## src/rtl/game_pkg.sv

```systemverilog
`default_nettype none
// +-----------------------------------------------------------------------+
// | game_pkg: shared encodings, state enum and hand helpers for the game  |
// | Revision: 1.0                                                         |
// +-----------------------------------------------------------------------+
package game_pkg;

  typedef enum logic [1:0] {
    ST_MORA  = 2'd0,
    ST_POINT = 2'd1,
    ST_SHOW  = 2'd2,
    ST_OVER  = 2'd3
  } state_t;

  localparam logic [2:0] c_flag_blank     = 3'b000;
  localparam logic [2:0] c_flag_up        = 3'b100;
  localparam logic [2:0] c_flag_down      = 3'b101;
  localparam logic [2:0] c_flag_left      = 3'b110;
  localparam logic [2:0] c_flag_right     = 3'b111;
  localparam logic [2:0] c_flag_left_win  = 3'b010;
  localparam logic [2:0] c_flag_right_win = 3'b001;

  localparam logic [2:0] c_step_mora  = 3'b100;
  localparam logic [2:0] c_step_point = 3'b010;
  localparam logic [2:0] c_step_over  = 3'b001;

  localparam logic [2:0] c_hand_rock     = 3'b100;
  localparam logic [2:0] c_hand_scissors = 3'b010;
  localparam logic [2:0] c_hand_paper    = 3'b001;

  localparam logic [3:0] c_dir_up    = 4'b1000;
  localparam logic [3:0] c_dir_down  = 4'b0100;
  localparam logic [3:0] c_dir_left  = 4'b0010;
  localparam logic [3:0] c_dir_right = 4'b0001;
  localparam logic [3:0] c_dir_none  = 4'b0000;

  localparam logic [1:0] c_mora_none  = 2'b00;
  localparam logic [1:0] c_mora_left  = 2'b10;
  localparam logic [1:0] c_mora_right = 2'b01;

  // Only legal one-hot pairs can win, so a true result implies both hands valid.
  function automatic logic beats(input logic [2:0] a, input logic [2:0] b);
    return ((a == c_hand_rock)     && (b == c_hand_scissors)) ||
           ((a == c_hand_scissors) && (b == c_hand_paper))    ||
           ((a == c_hand_paper)    && (b == c_hand_rock));
  endfunction

  function automatic logic [2:0] arrow_code(input logic [3:0] dir);
    logic [2:0] code;
    code = c_flag_blank;
    case (dir)
      c_dir_up:    code = c_flag_up;
      c_dir_down:  code = c_flag_down;
      c_dir_left:  code = c_flag_left;
      c_dir_right: code = c_flag_right;
      default:     code = c_flag_blank;
    endcase
    return code;
  endfunction

endpackage
`default_nettype wire

```

## src/rtl/mora_judge.sv

```systemverilog
`default_nettype none
// +-----------------------------------------------------------------------+
// | mora_judge: combinational hand comparison, result code + valid flag   |
// | Revision: 1.0                                                         |
// +-----------------------------------------------------------------------+
module mora_judge
  import game_pkg::*;
(
  input  logic [2:0] left_hand,
  input  logic [2:0] right_hand,
  output logic [1:0] result,
  output logic       valid
);

  always_comb begin
    result = c_mora_none;
    if (beats(left_hand, right_hand)) begin
      result = c_mora_left;
    end else if (beats(right_hand, left_hand)) begin
      result = c_mora_right;
    end
  end

  assign valid = |result;

endmodule
`default_nettype wire

```

## src/rtl/round_sequencer.sv

```systemverilog
`default_nettype none
// +-----------------------------------------------------------------------+
// | round_sequencer: tick-paced round FSM (MORA/POINT/SHOW/OVER), scores  |
// | Option macro: ROUND_SEQUENCER_AUTO_RESTART_EN (restart after OVER)    |
// | Revision: 1.0                                                         |
// +-----------------------------------------------------------------------+
module round_sequencer
  import game_pkg::*;
#(
  parameter int POINT_TICKS = 3,
  parameter int SHOW_TICKS  = 2,
  parameter int WIN_SCORE   = 7,
  parameter int SCORE_W     = 3
) (
  input  logic               CLK,
  input  logic               RST,
  input  logic               TICK,
  input  logic [2:0]         Left_mora,
  input  logic [2:0]         Right_mora,
  input  logic [3:0]         Left_direct,
  input  logic [3:0]         Right_direct,
  output logic [SCORE_W-1:0] Left_score,
  output logic [SCORE_W-1:0] Right_score,
  output logic [3:0]         rnd,
  output logic [2:0]         flag,
  output logic [2:0]         step,
  output logic [1:0]         mora_result,
  output logic               round_done
);

  localparam int c_timer_max = (POINT_TICKS > SHOW_TICKS) ? POINT_TICKS : SHOW_TICKS;
  localparam int c_timer_w   = $clog2(c_timer_max + 1);

  state_t               r_state, w_state_nxt;
  logic [c_timer_w-1:0] r_timer, w_timer_nxt, w_timer_inc;
  logic [SCORE_W-1:0]   r_left_score, w_left_score_nxt;
  logic [SCORE_W-1:0]   r_right_score, w_right_score_nxt;
  logic [3:0]           r_rnd, w_rnd_nxt;
  logic [2:0]           r_flag, w_flag_nxt;
  logic [2:0]           r_step, w_step_nxt;
  logic [1:0]           r_mora_result, w_mora_result_nxt;
  logic                 r_round_done, w_round_done_nxt;

  logic [1:0]           w_judge_result;
  logic                 w_judge_valid;
  logic [3:0]           w_loser_direct;

  mora_judge u_mora_judge (
    .left_hand  (Left_mora),
    .right_hand (Right_mora),
    .result     (w_judge_result),
    .valid      (w_judge_valid)
  );

  assign w_timer_inc    = r_timer + 1'b1;
  // The hand winner's own look input is irrelevant; only the loser answers.
  assign w_loser_direct = (r_mora_result == c_mora_left) ? Right_direct : Left_direct;

  always_ff @(posedge CLK or posedge RST) begin
    if (RST) begin
      r_state       <= ST_MORA;
      r_timer       <= '0;
      r_left_score  <= '0;
      r_right_score <= '0;
      r_rnd         <= c_dir_right;
      r_flag        <= c_flag_blank;
      r_step        <= c_step_mora;
      r_mora_result <= c_mora_none;
      r_round_done  <= 1'b0;
    end else begin
      r_state       <= w_state_nxt;
      r_timer       <= w_timer_nxt;
      r_left_score  <= w_left_score_nxt;
      r_right_score <= w_right_score_nxt;
      r_rnd         <= w_rnd_nxt;
      r_flag        <= w_flag_nxt;
      r_step        <= w_step_nxt;
      r_mora_result <= w_mora_result_nxt;
      r_round_done  <= w_round_done_nxt;
    end
  end

  always_comb begin
    w_state_nxt       = r_state;
    w_timer_nxt       = r_timer;
    w_left_score_nxt  = r_left_score;
    w_right_score_nxt = r_right_score;
    w_flag_nxt        = r_flag;
    w_step_nxt        = r_step;
    w_mora_result_nxt = r_mora_result;
    w_round_done_nxt  = 1'b0;
    // Free-running rotation makes the pointing direction unpredictable to players.
    w_rnd_nxt         = (r_state == ST_MORA) ? {r_rnd[2:0], r_rnd[3]} : r_rnd;

    if (TICK) begin
      case (r_state)
        ST_MORA: begin
          if (w_judge_valid) begin
            w_mora_result_nxt = w_judge_result;
            w_timer_nxt       = '0;
            w_step_nxt        = c_step_point;
            w_state_nxt       = ST_POINT;
          end else begin
            w_mora_result_nxt = c_mora_none;
          end
        end

        ST_POINT: begin
          if (w_loser_direct == r_rnd) begin
            if (r_mora_result == c_mora_left) begin
              w_left_score_nxt = r_left_score + 1'b1;
            end else begin
              w_right_score_nxt = r_right_score + 1'b1;
            end
            w_flag_nxt  = arrow_code(r_rnd);
            w_timer_nxt = '0;
            w_step_nxt  = c_step_mora;
            w_state_nxt = ST_SHOW;
          end else if (w_loser_direct != c_dir_none) begin
            w_flag_nxt  = c_flag_blank;
            w_timer_nxt = '0;
            w_step_nxt  = c_step_mora;
            w_state_nxt = ST_SHOW;
          end else if (w_timer_inc == c_timer_w'(POINT_TICKS)) begin
            w_flag_nxt  = c_flag_blank;
            w_timer_nxt = '0;
            w_step_nxt  = c_step_mora;
            w_state_nxt = ST_SHOW;
          end else begin
            w_timer_nxt = w_timer_inc;
          end
        end

        ST_SHOW: begin
          if (w_timer_inc == c_timer_w'(SHOW_TICKS)) begin
            w_timer_nxt       = '0;
            w_round_done_nxt  = 1'b1;
            w_mora_result_nxt = c_mora_none;
            if (r_left_score == SCORE_W'(WIN_SCORE)) begin
              w_flag_nxt  = c_flag_left_win;
              w_step_nxt  = c_step_over;
              w_state_nxt = ST_OVER;
            end else if (r_right_score == SCORE_W'(WIN_SCORE)) begin
              w_flag_nxt  = c_flag_right_win;
              w_step_nxt  = c_step_over;
              w_state_nxt = ST_OVER;
            end else begin
              w_flag_nxt  = c_flag_blank;
              w_step_nxt  = c_step_mora;
              w_state_nxt = ST_MORA;
            end
          end else begin
            w_timer_nxt = w_timer_inc;
          end
        end

        ST_OVER: begin
`ifdef ROUND_SEQUENCER_AUTO_RESTART_EN
          if (w_timer_inc == c_timer_w'(SHOW_TICKS)) begin
            w_timer_nxt       = '0;
            w_left_score_nxt  = '0;
            w_right_score_nxt = '0;
            w_flag_nxt        = c_flag_blank;
            w_step_nxt        = c_step_mora;
            w_round_done_nxt  = 1'b1;
            w_state_nxt       = ST_MORA;
          end else begin
            w_timer_nxt = w_timer_inc;
          end
`else
          w_state_nxt = ST_OVER;
`endif
        end

        default: w_state_nxt = ST_MORA;
      endcase
    end
  end

  assign Left_score  = r_left_score;
  assign Right_score = r_right_score;
  assign rnd         = r_rnd;
  assign flag        = r_flag;
  assign step        = r_step;
  assign mora_result = r_mora_result;
  assign round_done  = r_round_done;

endmodule
`default_nettype wire

```

## config.mk

```make
export PLATFORM = asap7
export DESIGN_NAME = round_sequencer
export DESIGN_NICKNAME = d
export VERILOG_FILES = /design/src/rtl/game_pkg.sv /design/src/rtl/mora_judge.sv /design/src/rtl/round_sequencer.sv
export SDC_FILE = /design/constraint.sdc
export NUM_CORES = 1
export LEC_CHECK = 0
export BUFFER_PORTS_ARGS = -buffer_cell BUFx2_ASAP7_75t_R
export CAP_MARGIN = 20
export CORE_MARGIN = 1
export CORE_UTILIZATION = 56
export CORNER = BC
export DETAILED_ROUTE_END_ITERATION = 10
export HOLD_SLACK_MARGIN = 6.0
export MAX_ROUTING_LAYER = M5
export PLACE_DENSITY = 0.8
export SLEW_MARGIN = 25
export SYNTH_ARGS = -nofsm -noshare
export SYNTH_HDL_FRONTEND = slang
export SYNTH_HIERARCHICAL = 1
export SYNTH_MINIMUM_KEEP_SIZE = 0
export SYNTH_SLANG_ARGS = --single-unit
```

## constraint.sdc

```tcl
# times in ps, capacitances in fF
create_clock -name CLK -period 319 [get_ports CLK]
set_clock_uncertainty 15 [all_clocks]
set_input_delay 31.9 -clock CLK [delete_from_list [all_inputs] [get_ports CLK]]
set_output_delay 31.9 -clock CLK [all_outputs]
set_load 2 [all_outputs]
```

==> metrics.yaml <==
outcome:
  status: "completed"
sta:
  hold_violations: 0
  rsz0062_at_grt: "false"
  max_slew_margin: 0.538
  fin_crit_ps: 277
  fmax_ghz: 3.60
  timing.final.crit_share: 0.870
  tightest_slew_ps: 148
  drv_slew: 0
  setup_tns_ps: 0
  setup_viol: 0
synth:
  seq_area_frac_synth: 0.347
  synthArstFlopShare: 1.00
  synth_top_area_share: 0.347
  synth.area.top_cells: "DFFASRHQNx1, AND3x1, OA21x2, INVx1, AOI21x1"
  syn-instance-count: 199
  synthesis.area_um2: 25.1
  avgSynthCellArea_um2: 0.126
  synth_top_area_cell: "DFFASRHQNx1"
  ys_warn_count: 33
  yosysMostFrequentCell: "INVx1"
  ys.flop_type: "DFFASRHQNx1"
  ys_ff_latch: 23
  synth_cell_type_count: 32
  synth_common_cells: "INVx1, DFFASRHQNx1, AND3x1, OA21x2, NAND2x1"
clocking:
  cts.sinks: 23
  cts_tree: "built"
  path_clk_slew_ps: 28
  clockRootBuffer: "BUFx2"
  clk_latency_ps: 35
  cts_setup_buffers: 0
  cts_inserted_buffers: 3
  post_cts_resized: 0
  h-tree-depth: 1
  cts_max_path_buffers: 2
  hold_buffers: 1
floorplanning:
  start_util: 0.584
  die_w_um: 8.70
  die_h_um: 8.70
  rows: 24
  core_area_um2: 43.0
  die-area_um2: 75.6
  pin_count: 36
setup_path:
  cp.required_ps: 326
  cp_cell_sequence: "INVx2, OA211x2, OR4x1, AND5x2, AND3x2, AND3x1, XNOR2x1"
  crit_arrival_ps: 284
  path_delay_family: "simple AND/OR/NAND/NOR gates"
  start_kind: "flop"
  critPathSlowestCell: "DFFASRHQNx1"
  r2r-start: "mora_result[0]"
  crit_fanout: 11
  cp_slowest_stage_delay_ps: 71
  worstReg2RegEnd: "Right_score[1]"
  path_class: "flop to flop"
  rrSetupSlack_ps: 42
  crit_buf_inv: 1
  reg2reg_depth: 7
  endpoint_kind: "flop"
global_route:
  gr-total-overflow: 0
  grt_pass1_wl_um: 751
  grt_max_degree: 24
  grt_util_all_layers: 0.0974
  grt_pass1_vias: 1804
route:
  vias: 1945
  drt-pass1-iter-count: 3
  routed_wl_um: 455
  ant_nets: 0
  wl_per_cell_um: 1.51
  drcViolationCount: 0
  wl_m2_um: 174
  m3_wirelength_um: 228
  drt_iter0_markers: 63
  viasPerCell: 6.46
  dr_wl_m4_um: 33
final_layout:
  area_growth_pct: 17.8
  final_core_util: 0.688
  fin_nets: 271
  finalNonFillerCells: 301
  drive_above_1_share: 0.336
  diodes: 0
power_and_ir_drop:
  power.leakage_nw: 18.0
  vdd_drop_max_mv: 1.56
  pwr_density_cell_nw_per_um2: 5150
  p_total_mw: 0.152
run:
  drv_cap: 0
placed_design:
  dp.cells: 296
  hpwl_um: 361
  globalplace.congestion: 0.556
  io_buffers: 35
min_path:
  worstHoldPathCells: 3
  hold_start: "TICK"
  holdPathEnd: "round_done"
  min_path_type: "input pin to flop"
through the flow:
stage	hold slack, ps	instance area, um2	setup slack (ps)
3_3_place_gp	23.8	29.2	50.2
3_5_place_dp	24.2	29.2	47.6
2_1_floorplan	22.3	26.1	59.0
5_1_grt	9.07	29.6	35.2
4_1_cts	9.01	29.6	42.9
6_report	9.61	29.6	41.6
sequential cells by signal (all words and copies together), names as in the netlist:
name	count
r_state	2
flag	3
step	3
Right_score	3
rnd	4
mora_result	2
r_timer	2
round_done	1
Left_score	3
worst min-delay path, stage by stage:
cell and delay (ps):
BUFx2 10, BUFx2 18, AND3x1 14
cell usage in the layout (no fill, tap or decap), drive strengths merged, types with 7 or more instances in the layout:
master / instances
AND2: 9
AND3: 19
AND4: 9
AO21: 10
AOI21: 10
BUF: 40
DFFASRHQN: 23
INV: 36
NAND2: 11
NOR2: 7
OA21: 14
TIEHI: 23
final cells by class:
class	instances	area (um2)
clock buffer	4	0.292
fill	268	13.4
inverter	36	1.71
multi-input combinational	131	13.9
sequential	23	8.72
tap	48	1.40
tie	23	1.01
timing repair buffer	36	2.62
how the worst max path moves through the flow:
stage                   startpoint             end  slack, ps  depth (start not counted)
floorplan           mora_result[1]  Right_score[2]         59                          8
global placement    mora_result[0]  Right_score[2]         50                          7
detailed placement  mora_result[0]  Right_score[2]         48                          7
CTS                 mora_result[0]  Right_score[1]         43                          7
global route        mora_result[0]  Right_score[1]         35                          7
finish              mora_result[0]  Right_score[1]         42                          7
layer usage:
metal | vias up | track usage | share of wire
M4 | 29 | 0.0146 | 0.073
M5 | 0 | 0.0271 | 0.042
M3 | 97 | 0.155 | 0.50
M7 | - | - | 0
M2 | 1055 | 0.167 | 0.38
M6 | 0 | - | 0
M1 | 764 | - | -
cell families after synthesis:
logic type,synth area share
other cells,0.00174
flops,0.347
buf+inv,0.0998
compound gates,0.226
xor+xnor,0.0598
simple gates,0.265
power breakdown:
part	switching [mW]	internal, mW
combinational	0.0150	0.0110
clock	0.0321	0.0168
sequential	0.00000000000000000173	0.0774
total	0.0471	0.105
No activity file was read; power rests on OpenSTA's default activity.
